--- src/rtl/sort4_ctrl.sv ---
// sort4_ctrl: loads a 4-byte frame and sorts it in place through one shared
// 8-bit magnitude comparator. The sort is a fixed 6-step bubble schedule.
// The sorted bytes then stream out over a valid/ready interface.
// DESCEND=0 outputs the smallest byte first; DESCEND=1 outputs the largest first.

// Unsigned 8-bit magnitude comparator. The controller time-shares one instance.
module sort4_cmp (
    input  logic [7:0] a_i,
    input  logic [7:0] b_i,
    output logic       gt_o,
    output logic       lt_o,
    output logic       eq_o
);
    assign gt_o = (a_i > b_i);
    assign lt_o = (a_i < b_i);
    assign eq_o = (a_i == b_i);
endmodule

module sort4_ctrl #(
    parameter logic DESCEND = 1'b0
) (
    input  logic       clk,
    input  logic       rst,
    input  logic [7:0] in_data,
    input  logic       in_valid,
    output logic       in_ready,
    output logic [7:0] out_data,
    output logic       out_valid,
    input  logic       out_ready,
    output logic       out_last,
    output logic       busy,
    output logic [2:0] swap_cnt
);

    localparam logic [1:0] ST_IDLE = 2'd0;
    localparam logic [1:0] ST_SORT = 2'd1;
    localparam logic [1:0] ST_OUT  = 2'd2;

    logic [1:0] state_q, state_d;
    logic [1:0] ld_idx_q, ld_idx_d;
    logic [1:0] out_idx_q, out_idx_d;
    logic [2:0] step_q, step_d;
    logic [2:0] swap_cnt_q, swap_cnt_d;
    logic [7:0] slot_q [4];
    logic [7:0] slot_d [4];

    logic [1:0] pair_lo;
    logic [1:0] pair_hi;
    logic       cmp_gt, cmp_lt, cmp_eq;
    logic       do_swap;

    // Map each step of the bubble schedule to its lower slot index: 0,1,2,0,1,0
    always_comb begin
        pair_lo = 2'd0;
        case (step_q)
            3'd0: pair_lo = 2'd0;
            3'd1: pair_lo = 2'd1;
            3'd2: pair_lo = 2'd2;
            3'd3: pair_lo = 2'd0;
            3'd4: pair_lo = 2'd1;
            3'd5: pair_lo = 2'd0;
            default: pair_lo = 2'd0;
        endcase
    end

    assign pair_hi = pair_lo + 2'd1;

    sort4_cmp u_cmp (
        .a_i  (slot_q[pair_lo]),
        .b_i  (slot_q[pair_hi]),
        .gt_o (cmp_gt),
        .lt_o (cmp_lt),
        .eq_o (cmp_eq)
    );

    // Equal neighbours never swap, so the sort is stable. The eq term is
    // redundant with gt/lt but makes that rule explicit.
    assign do_swap = !cmp_eq && (DESCEND ? cmp_lt : cmp_gt);

    // Next-state logic for load, sort schedule and drain
    always_comb begin
        state_d    = state_q;
        ld_idx_d   = ld_idx_q;
        out_idx_d  = out_idx_q;
        step_d     = step_q;
        swap_cnt_d = swap_cnt_q;
        for (int k = 0; k < 4; k++) begin
            slot_d[k] = slot_q[k];
        end

        case (state_q)
            ST_IDLE: begin
                if (in_valid) begin
                    slot_d[ld_idx_q] = in_data;
                    if (ld_idx_q == 2'd3) begin
                        ld_idx_d   = 2'd0;
                        step_d     = 3'd0;
                        swap_cnt_d = 3'd0;
                        state_d    = ST_SORT;
                    end else begin
                        ld_idx_d = ld_idx_q + 2'd1;
                    end
                end
            end
            ST_SORT: begin
                if (do_swap) begin
                    slot_d[pair_lo] = slot_q[pair_hi];
                    slot_d[pair_hi] = slot_q[pair_lo];
                    swap_cnt_d      = swap_cnt_q + 3'd1;
                end
                if (step_q == 3'd5) begin
                    step_d  = 3'd0;
                    state_d = ST_OUT;
                end else begin
                    step_d = step_q + 3'd1;
                end
            end
            ST_OUT: begin
                if (out_ready) begin
                    if (out_idx_q == 2'd3) begin
                        out_idx_d = 2'd0;
                        state_d   = ST_IDLE;
                    end else begin
                        out_idx_d = out_idx_q + 2'd1;
                    end
                end
            end
            default: begin
                state_d = ST_IDLE;
            end
        endcase
    end

    // State and storage registers; reset discards any partial or in-flight frame
    always_ff @(posedge clk) begin
        if (rst) begin
            state_q    <= ST_IDLE;
            ld_idx_q   <= 2'd0;
            out_idx_q  <= 2'd0;
            step_q     <= 3'd0;
            swap_cnt_q <= 3'd0;
            for (int k = 0; k < 4; k++) begin
                slot_q[k] <= 8'd0;
            end
        end else begin
            state_q    <= state_d;
            ld_idx_q   <= ld_idx_d;
            out_idx_q  <= out_idx_d;
            step_q     <= step_d;
            swap_cnt_q <= swap_cnt_d;
            for (int k = 0; k < 4; k++) begin
                slot_q[k] <= slot_d[k];
            end
        end
    end

    // All outputs decode registered state only; no input-to-output paths
    assign in_ready  = (state_q == ST_IDLE);
    assign out_valid = (state_q == ST_OUT);
    assign out_last  = (state_q == ST_OUT) && (out_idx_q == 2'd3);
    assign busy      = (state_q != ST_IDLE);
    assign out_data  = (state_q == ST_OUT) ? slot_q[out_idx_q] : 8'd0;
    assign swap_cnt  = swap_cnt_q;

endmodule
--- config.mk ---
export PLATFORM = asap7
export DESIGN_NAME = sort4_ctrl
export DESIGN_NICKNAME = d
export VERILOG_FILES = /design/src/rtl/sort4_ctrl.sv
export SDC_FILE = /design/constraint.sdc
export NUM_CORES = 1
export LEC_CHECK = 0
export ABC_CLOCK_PERIOD_IN_PS = 360
export BUFFER_PORTS_ARGS = -buffer_cell BUFx2_ASAP7_75t_R
export CORE_AREA = 2.5 2.5 12.6 12.8
export CORNER = BC
export CTS_CLUSTER_DIAMETER = 20
export DETAILED_ROUTE_END_ITERATION = 7
export DIE_AREA = 0 0 15.1 15.3
export PLACE_DENSITY = 0.83
export SYNTH_ARGS = -nofsm -noshare
export SYNTH_HDL_FRONTEND = slang
export SYNTH_SLANG_ARGS = --single-unit
--- constraint.sdc ---
# times in ps, capacitances in fF
create_clock -name clk -period 360 [get_ports clk]
set_clock_uncertainty 15 [all_clocks]
set_input_delay 72 -clock clk [delete_from_list [all_inputs] [get_ports clk]]
set_output_delay 72 -clock clk [all_outputs]
set_load 0.5 [all_outputs]
==> impl_metrics.csv, run 1 <==
group,metric,value,unit
status,status,"finished, final reports clean",
global_route,grt_pass1_vias,3934,
power,cellLeakagePower,0.0386,uW
synth,syn_inst,450,
routing,vias,4534,
routing,dr.first_iter.drc_count,159,
timing,fmax,2.85,GHz
timing,fin_crit_sh,97.3,%
critical_path,crit_type,"reg2reg",
synth,yosys_warnings,1,
power,power.share.clock,19.4,%
timing,slew_violations,0,
critical_path,worstPathRequired,376,ps
routing,finalWirelength,1300,um
synth,yosys_most_used_dff,"DFFHQNx1",
die,core,100,sq um
worst_hold_path,hp-class,"reg2reg",
cells_and_area,nFillCells,507,
placed_design,place.gp.congestion,0.631,
power,p_seq_share,41.9,%
routing,post-route-drc-count,0,
power,p_sw,192,uW
synth,synthArstFlopShare,0,%
timing,hold_violations,0,
cells_and_area,final_common_cell,"INVx1",
routing,wire_per_inst,2.42,um
routing,first_pass_iters,4,
global_route,grt_first_pass_wirelength,2010,um
clock_tree,numCtsBuffers,5,
power,internal-power,383,uW
timing,rsz0062_at_grt,"false",
die,die_w,15.1,um
die,die_h,15.3,um
cells_and_area,nNetsFinal,475,
die,die_area,231,sq um
timing,setup_violations,0,
routing,vias_per_cell,8.43,
power,switching_share,33.4,%
clock_tree,h-tree-depth,2,
clock_tree,cts_root_buf,"BUFx2",
timing,worst_pin_slew,106,ps
cells_and_area,area.sequential,13.4,sq um
critical_path,cp.arrival,366,ps
timing,timing.setup.tns,0,ps
synth,synthTopCellsByArea,"DFFHQNx1 25%, OA211x2 9.0%, OA21x2 6.9%",
timing,timing.final.crit_period,350,ps
cells_and_area,postLayoutCoreUtil,58.1,%
synth,synth.avg_cell_area,0.121,sq um
die,ioPinCount,27,
global_route,grt_usage,6.59,%
synth,syn-num-nets,462,
global_route,grt_max_degree,33,
cells_and_area,num_antenna_cells,0,
clock_tree,clock_path_buffers,2,
run,drv_cap,0,
cells_and_area,drive_above_1_share,40.3,%
cells_and_area,syn2layout_area_growth,6.62,%
power,powerDensity,9870,nW/um^2
synth,synth_area,54.6,sq um
routing,antenna_left,0,
cells_and_area,multiInputGateArea,35.9,sq um
cells_and_area,layout_common_cells,"55 x INVx1, 45 x DFFHQNx1, 42 x OA211x2",
critical_path,startpoint_type,"flip-flop",
synth,yosysSeqAreaShare,24.5,%
die,fp-row-count,37,
synth,yosys.area.top_type,"DFFHQNx1",
clock_tree,clk_latency,42,ps
clock_tree,cts_hold_buffers,0,
clock_tree,cts_tree,"built",
die,start_util,54.5,%
placed_design,numPortBuffers,26,
synth,ys_ff_latch,46,
placed_design,hpwlAfterDp,978,um
power,ir_drop,0.00250,V
clock_tree,path_clk_slew,31,ps
critical_path,endpoint_kind,"flip-flop",
synth,ys_types,35,
global_route,grt_overflow,0,
power,comb_power_share,38.7,%
clock_tree,cts.sinks,46,
critical_path,critPathMaxFanout,27,
synth,synth_top_area_share,24.5,%
timing,max_slew_margin,66.8,%
## layout make-up
| cell class | instances | area share, % |
|---|---|---|
| sequential | 46 | 23.0 |
| multi-input combinational | 311 | 61.6 |
| clock buffer | 8 | 1.35 |
| timing repair buffer | 43 | 6.11 |
| inverter | 56 | 4.23 |
| tap | 74 | 3.70 |
## final timing paths
check / slack, ps / depth (start not counted) / startpoint / endpoint
hold reg to reg: 34 / 1 / slot_q[2][0]$_SDFFE_PP0P_ / slot_q[2][0]$_SDFFE_PP0P_
hold / removal: 34 / 1 / slot_q[2][0]$_SDFFE_PP0P_ / slot_q[2][0]$_SDFFE_PP0P_
setup reg to reg: 10 / 10 / step_q[2]$_SDFFE_PP0P_ / slot_q[1][7]$_SDFFE_PP0P_
setup / recovery: 10 / 10 / step_q[2]$_SDFFE_PP0P_ / slot_q[1][7]$_SDFFE_PP0P_
## state kept, by name, indices dropped and copies added (netlist names), named ones only
signal     count
step_q         3
swap_cnt       3
out_idx_q      2
slot_q        32
ld_idx_q       2
state_q        2
## metrics by stage
| stage | power, uW | cells | worst slack, ps | hold slack (ps) | cell area (sq um) |
|---|---|---|---|---|---|
| final | 575 | 538 | 9.58 | 33.8 | 58.3 |
| after global routing | 589 | 538 | 0.473 | 35.5 | 58.3 |
| after CTS | 571 | 536 | 0.941 | 33.3 | 57.8 |
| after detailed placement | 466 | 528 | -3.05 | 31.7 | 57.0 |
| after global placement | 464 | 528 | 2.49 | 31.1 | 57.0 |
| after floorplan | 447 | 450 | 40.3 | 27.9 | 54.6 |
## critical path: stages, from the launching register on
cell and delay, ps:
DFFHQNx2 61, XOR2x2 38, AND2x2 28, OA211x2 30
XOR2x2 26, AND4x1 28, OAI21x1 13, AOI22x1 15
BUFx6f 25, OAI21x1 34, AOI221x1 17
## Yosys cell counts, types with 3 or more instances
cell type   n
AND3x1     15
OAI21x1     6
AO32x1     16
BUFx2      28
OR3x1      17
AOI221x1   16
AND2x2     16
XNOR2x2     5
INVx1      56
XNOR2x1     3
OA222x2     5
XOR2x2      4
AO31x2      7
AOI22x1     5
OA31x2      3
AOI21x1     3
OA22x2      5
NOR2x1     16
OA21x2     37
OR4x1      10
BUFx6f      4
OA211x2    42
DFFHQNx1   46
NAND2x1    26
AO221x1     3
MAJx2       3
AO21x1     41
BUFx3       4
## timing repair
| item | CTS | global route |
|---|---|---|
| pin swaps | 0 | 1 |
| setup endpoints to repair | 16 | 32 |
| resized for setup | 1 | 6 |
| setup buffers | 0 | 2 |
## power groups by stage
stage                     Clock [uW]  Combinational [uW]  Sequential [uW]
after floorplan                    0                 205              242
after global placement             0                 216              248
after detailed placement           0                 218              248
after CTS                        111                 219              240
after global routing             116                 232              242
final                            111                 223              241
## per-layer routing
layer	track usage, %	wire (um)
M7	0	0
M3	13.4	636
M2	14.3	423
M6	0	0
M5	1.94	43
M4	2.16	198
## cells by family after synthesis
logic type | count (synthesis) | share of synthesized area, %
adder cells (fa/ha/maj) | 3 | 0.720
AO/OA/AOI/OAI | 191 | 43.6
flip-flops | 46 | 24.5
buffers and inverters | 93 | 10.1
AND/OR/NAND/NOR | 104 | 17.1
XOR/XNOR | 13 | 3.92
(Power assumes the default switching activity.)
==> inputs of run 2 (changes only) <==
--- a/config.mk
+++ b/config.mk
@@ -12,7 +12,7 @@
 export CTS_CLUSTER_DIAMETER = 20
 export DETAILED_ROUTE_END_ITERATION = 7
 export DIE_AREA = 0 0 15.1 15.3
-export PLACE_DENSITY = 0.83
+export PLACE_DENSITY = 0.74
 export SYNTH_ARGS = -nofsm -noshare
 export SYNTH_HDL_FRONTEND = slang
 export SYNTH_SLANG_ARGS = --single-unit
==> run 2 against run 1 <==
  * Maximum frequency up 0.38%
  * Non-clock buffer count rose by 3
  * Clock power about the same
  * Die area unchanged
  * Design area up 0.20%
  * Register-to-register slack is essentially flat
  * Hold slack gained 0.64 ps
  * Combinational power barely moved
  * Sequential power is essentially flat
  * Utilization is 0.12 points higher
  * Count of clock-buffer cells in the layout is the same
  * Critical endpoint is now slot_q[3][6]$_SDFFE_PP0P_
  * Largest power group unchanged
==> impl_metrics.csv, run 2 (synthesis results as in run 1) <==
group,metric,value,unit
clock_tree,path_clk_slew,30,ps
die,die_area,231,sq um
critical_path,worstPathRequired,387,ps
cells_and_area,postLayoutCoreUtil,58.2,%
status,status,"finished, final reports clean",
critical_path,max_stage_delay,43,ps
routing,dr.first_iter.drc_count,116,
timing,worst_pin_slew,106,ps
run,drv_cap,0,
cells_and_area,nFillCells,545,
power,p_seq_share,42.0,%
power,ir_drop,0.00295,V
critical_path,critPathMaxFanout,19,
timing,slew_violations,0,
timing,setup_slack,10.9,ps
placed_design,dp_slack,4.07,ps
power,internal-power,383,uW
timing,hold_violations,0,
routing,first_pass_iters,6,
clock_tree,cts_hold_buffers,0,
die,die_h,15.3,um
global_route,grt_first_pass_wirelength,2060,um
global_route,use_m2,15.9,%
timing,fin_crit_sh,97.0,%
power,switching_share,33.4,%
placed_design,numPortBuffers,26,
cells_and_area,num_antenna_cells,0,
timing,timing.setup.tns,0,ps
critical_path,endpoint_kind,"flip-flop",
clock_tree,cts_tree,"built",
routing,post-route-drc-count,0,
critical_path,startpoint_type,"flip-flop",
cells_and_area,final_common_cell,"INVx1",
power,p_total,574,uW
cells_and_area,design_area,58.4,sq um
critical_path,crit_chain,"BUFx3 -> XOR2x2 -> AND2x2 -> BUFx6f -> OA211x2 -> XNOR2x1 -> AND4x1 -> AO21x1 -> AOI22x1 -> BUFx3 -> AO21x1 -> OA211x2",
routing,vias,4623,
power,comb_power_share,38.6,%
clock_tree,h-tree-depth,2,
global_route,grt_usage,6.90,%
cells_and_area,syn2layout_area_growth,6.83,%
routing,wire_per_inst,2.49,um
clock_tree,cts.sinks,46,
cells_and_area,top_register,"slot_q",
power,p_sw,192,uW
critical_path,critical-path-top-delay-family,"compound AO/OA/AOI/OAI gates",
die,core,100,sq um
cells_and_area,layout_common_cells,"54 x INVx1, 45 x DFFHQNx1, 42 x OA211x2",
critical_path,critPathBufInv,3,
placed_design,post_dp_cell_area,57.2,sq um
die,die_w,15.1,um
clock_tree,cts_root_buf,"BUFx2",
timing,max_slew_margin,66.9,%
routing,vias_per_cell,8.55,
global_route,top_usage_layer,"M2",
placed_design,hpwlAfterDp,1030,um
timing,setup_violations,0,
clock_tree,clock_path_buffers,2,
timing,rsz0062_at_grt,"false",
clock_tree,clk_latency,42,ps
critical_path,cp.arrival,376,ps
power,power.share.clock,19.3,%
routing,finalWirelength,1350,um
global_route,grt_max_degree,33,
die,start_util,54.5,%
power,cellLeakagePower,0.0389,uW
routing,antenna_left,0,
worst_hold_path,hp-class,"reg2reg",
placed_design,place.gp.congestion,0.615,
clock_tree,numCtsBuffers,5,
global_route,use_m4,2.94,%
critical_path,cpMaxStageDelayCell,"DFFHQNx1",
global_route,grt_overflow,0,
power,powerDensity,9840,nW/um^2
critical_path,crit_type,"reg2reg",
global_route,gr-usage-m3,12.7,%
timing,timing.final.crit_period,349,ps
cells_and_area,largest_reg_flops,32,
die,ioPinCount,27,
cells_and_area,drive_above_1_share,40.0,%
die,fp-row-count,37,
global_route,grt_pass1_vias,3871,
timing,fmax,2.86,GHz
cells_and_area,nNetsFinal,478,
[run 2: what timing repair did]
action	in CTS	in global routing
pin swaps	0	1
resized for setup	1	6
setup buffers	0	3
setup endpoints to repair	16	32
[run 2: layout make-up]
type / instances / area, sq um / share of cell area (%)
Clock buffer: 8 / 0.787 / 1.35
Timing Repair Buffer: 46 / 3.82 / 6.54
Inverter: 56 / 2.48 / 4.25
Multi-Input combinational cell: 311 / 35.7 / 61.2
Tap cell: 74 / 2.16 / 3.70
Sequential cell: 46 / 13.4 / 23.0
[run 2: through the flow]
stage          hold slack, ps  std cells
6_report                 34.5        541
5_1_grt                  35.3        541
3_5_place_dp             31.9        530
4_1_cts                  33.2        538
3_3_place_gp             31.1        530
2_1_floorplan            27.9        450
[run 2: per-layer routing]
layer	vias up	wire length (um)
M7	-	0
M6	0	0
M5	4	43
M4	27	217
M3	469	605
M2	2438	481
M1	1685	-
[run 2: final timing paths]
kind | from | end | slack [ps] | cells past startpoint
hold reg to reg | slot_q[2][4]$_SDFFE_PP0P_ | slot_q[2][4]$_SDFFE_PP0P_ | 34 | 1
hold / removal | slot_q[2][4]$_SDFFE_PP0P_ | slot_q[2][4]$_SDFFE_PP0P_ | 34 | 1
setup reg to reg | step_q[2]$_SDFFE_PP0P_ | slot_q[3][6]$_SDFFE_PP0P_ | 11 | 12
setup / recovery | step_q[2]$_SDFFE_PP0P_ | slot_q[3][6]$_SDFFE_PP0P_ | 11 | 12
[run 2: power groups by stage]
stage | clock (uW) | sequential (uW) | combinational (uW)
3_5_place_dp | 0 | 248 | 219
5_1_grt | 118 | 242 | 232
3_3_place_gp | 0 | 249 | 217
6_report | 111 | 241 | 222
2_1_floorplan | 0 | 242 | 205
4_1_cts | 112 | 241 | 220
==> inputs of run 3 (changes only) <==
--- a/config.mk
+++ b/config.mk
@@ -7,12 +7,11 @@
 export LEC_CHECK = 0
 export ABC_CLOCK_PERIOD_IN_PS = 360
 export BUFFER_PORTS_ARGS = -buffer_cell BUFx2_ASAP7_75t_R
-export CORE_AREA = 2.5 2.5 12.6 12.8
+export CORE_AREA = 2.5 2.5 16.4 16.6
 export CORNER = BC
 export CTS_CLUSTER_DIAMETER = 20
 export DETAILED_ROUTE_END_ITERATION = 7
-export DIE_AREA = 0 0 15.1 15.3
-export PLACE_DENSITY = 0.74
+export DIE_AREA = 0 0 18.9 19.1
 export SYNTH_ARGS = -nofsm -noshare
 export SYNTH_HDL_FRONTEND = slang
 export SYNTH_SLANG_ARGS = --single-unit
==> run 3 against run 2 <==
  * Global-route usage fell by 2.3 points
  * Sequential power barely moved
  * Flip-flop and latch count did not move
  * Hold slack got worse by 2.9 ps
  * Cell count rose by 5.7%
  * Count of clock-buffer cells in the layout fell by 2
  * Worst setup slack got worse by 0.47 ps
  * Total power rose by 1.2%
  * Maximum frequency fell by 0.13%
  * Routed wire length rose by 8.2%
  * Critical path type unchanged
==> impl_metrics.csv, run 3 (synthesis results as in run 1) <==
group,metric,value,unit
power,comb_power_share,39.5,%
critical_path,r2r_setup_slack,10,ps
power,power.share.clock,19.1,%
cells_and_area,nNetsFinal,481,
cells_and_area,nFillCells,873,
cells_and_area,top_register,"slot_q",
worst_hold_path,hp-class,"reg2reg",
global_route,grt_first_pass_wirelength,2180,um
power,p_seq_share,41.3,%
die,start_util,28.7,%
clock_tree,cts.sinks,46,
routing,first_pass_iters,4,
power,ir_drop,0.00242,V
clock_tree,clock_path_buffers,2,
die,die_h,19.1,um
timing,fmax,2.86,GHz
timing,timing.setup.tns,0,ps
routing,dr.first_iter.drc_count,163,
global_route,grt_max_degree,33,
cells_and_area,final_common_cell,"INVx1",
die,core,190,sq um
critical_path,cp.depth,12,
critical_path,critPathMaxFanout,9,
critical_path,critical-path-top-delay-family,"compound AO/OA/AOI/OAI gates",
timing,rsz0062_at_grt,"false",
die,fp-row-count,51,
cells_and_area,largest_reg_flops,32,
run,drv_cap,0,
critical_path,crit_chain,"XNOR2x2 -> BUFx3 -> OR3x1 -> OA211x2 -> XNOR2x1 -> OA211x2 -> OAI21x1 -> AOI22x1 -> BUFx6f -> BUFx3 -> AO21x1 -> OA211x2",
cells_and_area,num_antenna_cells,0,
clock_tree,cts_tree,"built",
routing,wire_per_inst,2.55,um
clock_tree,cts_hold_buffers,0,
clock_tree,clk_latency,44,ps
status,status,"finished, final reports clean",
timing,worst_pin_slew,104,ps
global_route,grt_pass1_vias,4070,
routing,post-route-drc-count,0,
die,die_area,361,sq um
clock_tree,path_clk_slew,22,ps
power,cellLeakagePower,0.0390,uW
cells_and_area,design_area,59.5,sq um
timing,timing.final.crit_period,350,ps
power,switching_share,34.2,%
clock_tree,cts_root_buf,"BUFx4",
clock_tree,h-tree-depth,2,
die,die_w,18.9,um
routing,vias_per_cell,8.06,
placed_design,place.gp.congestion,0.596,
timing,max_slew_margin,67.6,%
timing,hold_slack,31.6,ps
critical_path,reg2reg_to,"slot_q[0][1]$_SDFFE_PP0P_",
timing,slew_violations,0,
die,ioPinCount,27,
critical_path,critPathBufInv,3,
critical_path,max_stage_delay,55,ps
clock_tree,numCtsBuffers,5,
critical_path,cp.arrival,378,ps
timing,setup_violations,0,
placed_design,numPortBuffers,26,
critical_path,path_common_cell,"OA211x2",
routing,antenna_left,0,
power,internal-power,383,uW
critical_path,worst_r2r_path_depth,12,
routing,finalWirelength,1460,um
global_route,grt_overflow,0,
cells_and_area,postLayoutCoreUtil,31.3,%
critical_path,endpoint_kind,"flip-flop",
critical_path,worstPathRequired,388,ps
critical_path,cp-endpoint,"slot_q[0][1]$_SDFFE_PP0P_",
cells_and_area,drive_above_1_share,40.6,%
power,p_sw,199,uW
timing,hold_violations,0,
critical_path,rr_startpoint,"step_q[2]$_SDFFE_PP0P_",
placed_design,post_dp_cell_area,58.1,sq um
cells_and_area,syn2layout_area_growth,8.94,%
critical_path,startpoint_type,"flip-flop",
timing,fin_crit_sh,97.1,%
critical_path,crit_start,"step_q[2]$_SDFFE_PP0P_",
cells_and_area,layout_common_cells,"55 x INVx1, 45 x DFFHQNx1, 42 x OA211x2",
power,powerDensity,9770,nW/um^2
placed_design,hpwlAfterDp,1090,um
global_route,grt_usage,4.65,%
critical_path,crit_type,"reg2reg",
routing,vias,4609,
critical_path,cpMaxStageDelayCell,"DFFHQNx2",
-- run 3: changes by cell type in the layout (fill, tap and decap cells not counted), moves of 2 or more --
cell and delta:
BUFx4 +5, BUFx2 -6, INVx3 +2, BUFx3 +3
-- run 3: cell type report --
cell class	count	area (sq um)	area share, %
sequential	46	13.4	22.6
inverter	56	2.46	4.14
clock buffer	6	0.627	1.05
tap	102	2.97	5.00
clock inverter	2	0.146	0.245
multi-input combinational	311	35.8	60.2
timing repair buffer	49	4.08	6.86
-- run 3: timing repair --
action                                  4_1_cts  5_1_grt
gates resized for setup                       0        6
endpoints found under the setup margin        0       16
hold endpoints to repair                      0        0
setup buffers                                 0        4
-- run 3: layer usage --
metal	wire length, um	track usage, %	share of wire (%)	vias up
M2	542	10.2	37	2541
M3	709	9.49	49	337
M4	168	1.53	12	38
M6	0	0	0	0
M5	39	1.16	2.7	0
M7	0	0	0	-
M1	-	-	-	1693
-- run 3: power groups by stage --
stage               logic (uW)  registers (uW)  clock network, uW
floorplan                  205             242                  0
global placement           223             248                  0
detailed placement         223             247                  0
CTS                        224             240                113
global route               238             241                118
finish                     230             240                111
-- run 3: how the worst min path moves through the flow --
| stage | start | to | slack, ps | depth (start not counted) |
|---|---|---|---|---|
| after floorplan | slot_q[2][4]$_SDFFE_PP0P_ | slot_q[2][4]$_SDFFE_PP0P_ | 28 | 1 |
| after global placement | slot_q[2][4]$_SDFFE_PP0P_ | slot_q[2][4]$_SDFFE_PP0P_ | 30 | 1 |
| after detailed placement | slot_q[2][4]$_SDFFE_PP0P_ | slot_q[2][4]$_SDFFE_PP0P_ | 30 | 1 |
| after CTS | slot_q[2][4]$_SDFFE_PP0P_ | slot_q[2][4]$_SDFFE_PP0P_ | 31 | 1 |
| after global routing | slot_q[2][0]$_SDFFE_PP0P_ | slot_q[2][0]$_SDFFE_PP0P_ | 35 | 1 |
| final | slot_q[2][4]$_SDFFE_PP0P_ | slot_q[2][4]$_SDFFE_PP0P_ | 32 | 1 |
-- run 3: stage by stage --
step | power (uW) | std cells | setup slack (ps)
after CTS | 577 | 568 | 1.12
after global routing | 597 | 572 | 3.79
after detailed placement | 471 | 560 | 8.06
after floorplan | 447 | 450 | 40.3
after global placement | 471 | 560 | 11.3
final | 581 | 572 | 10.4
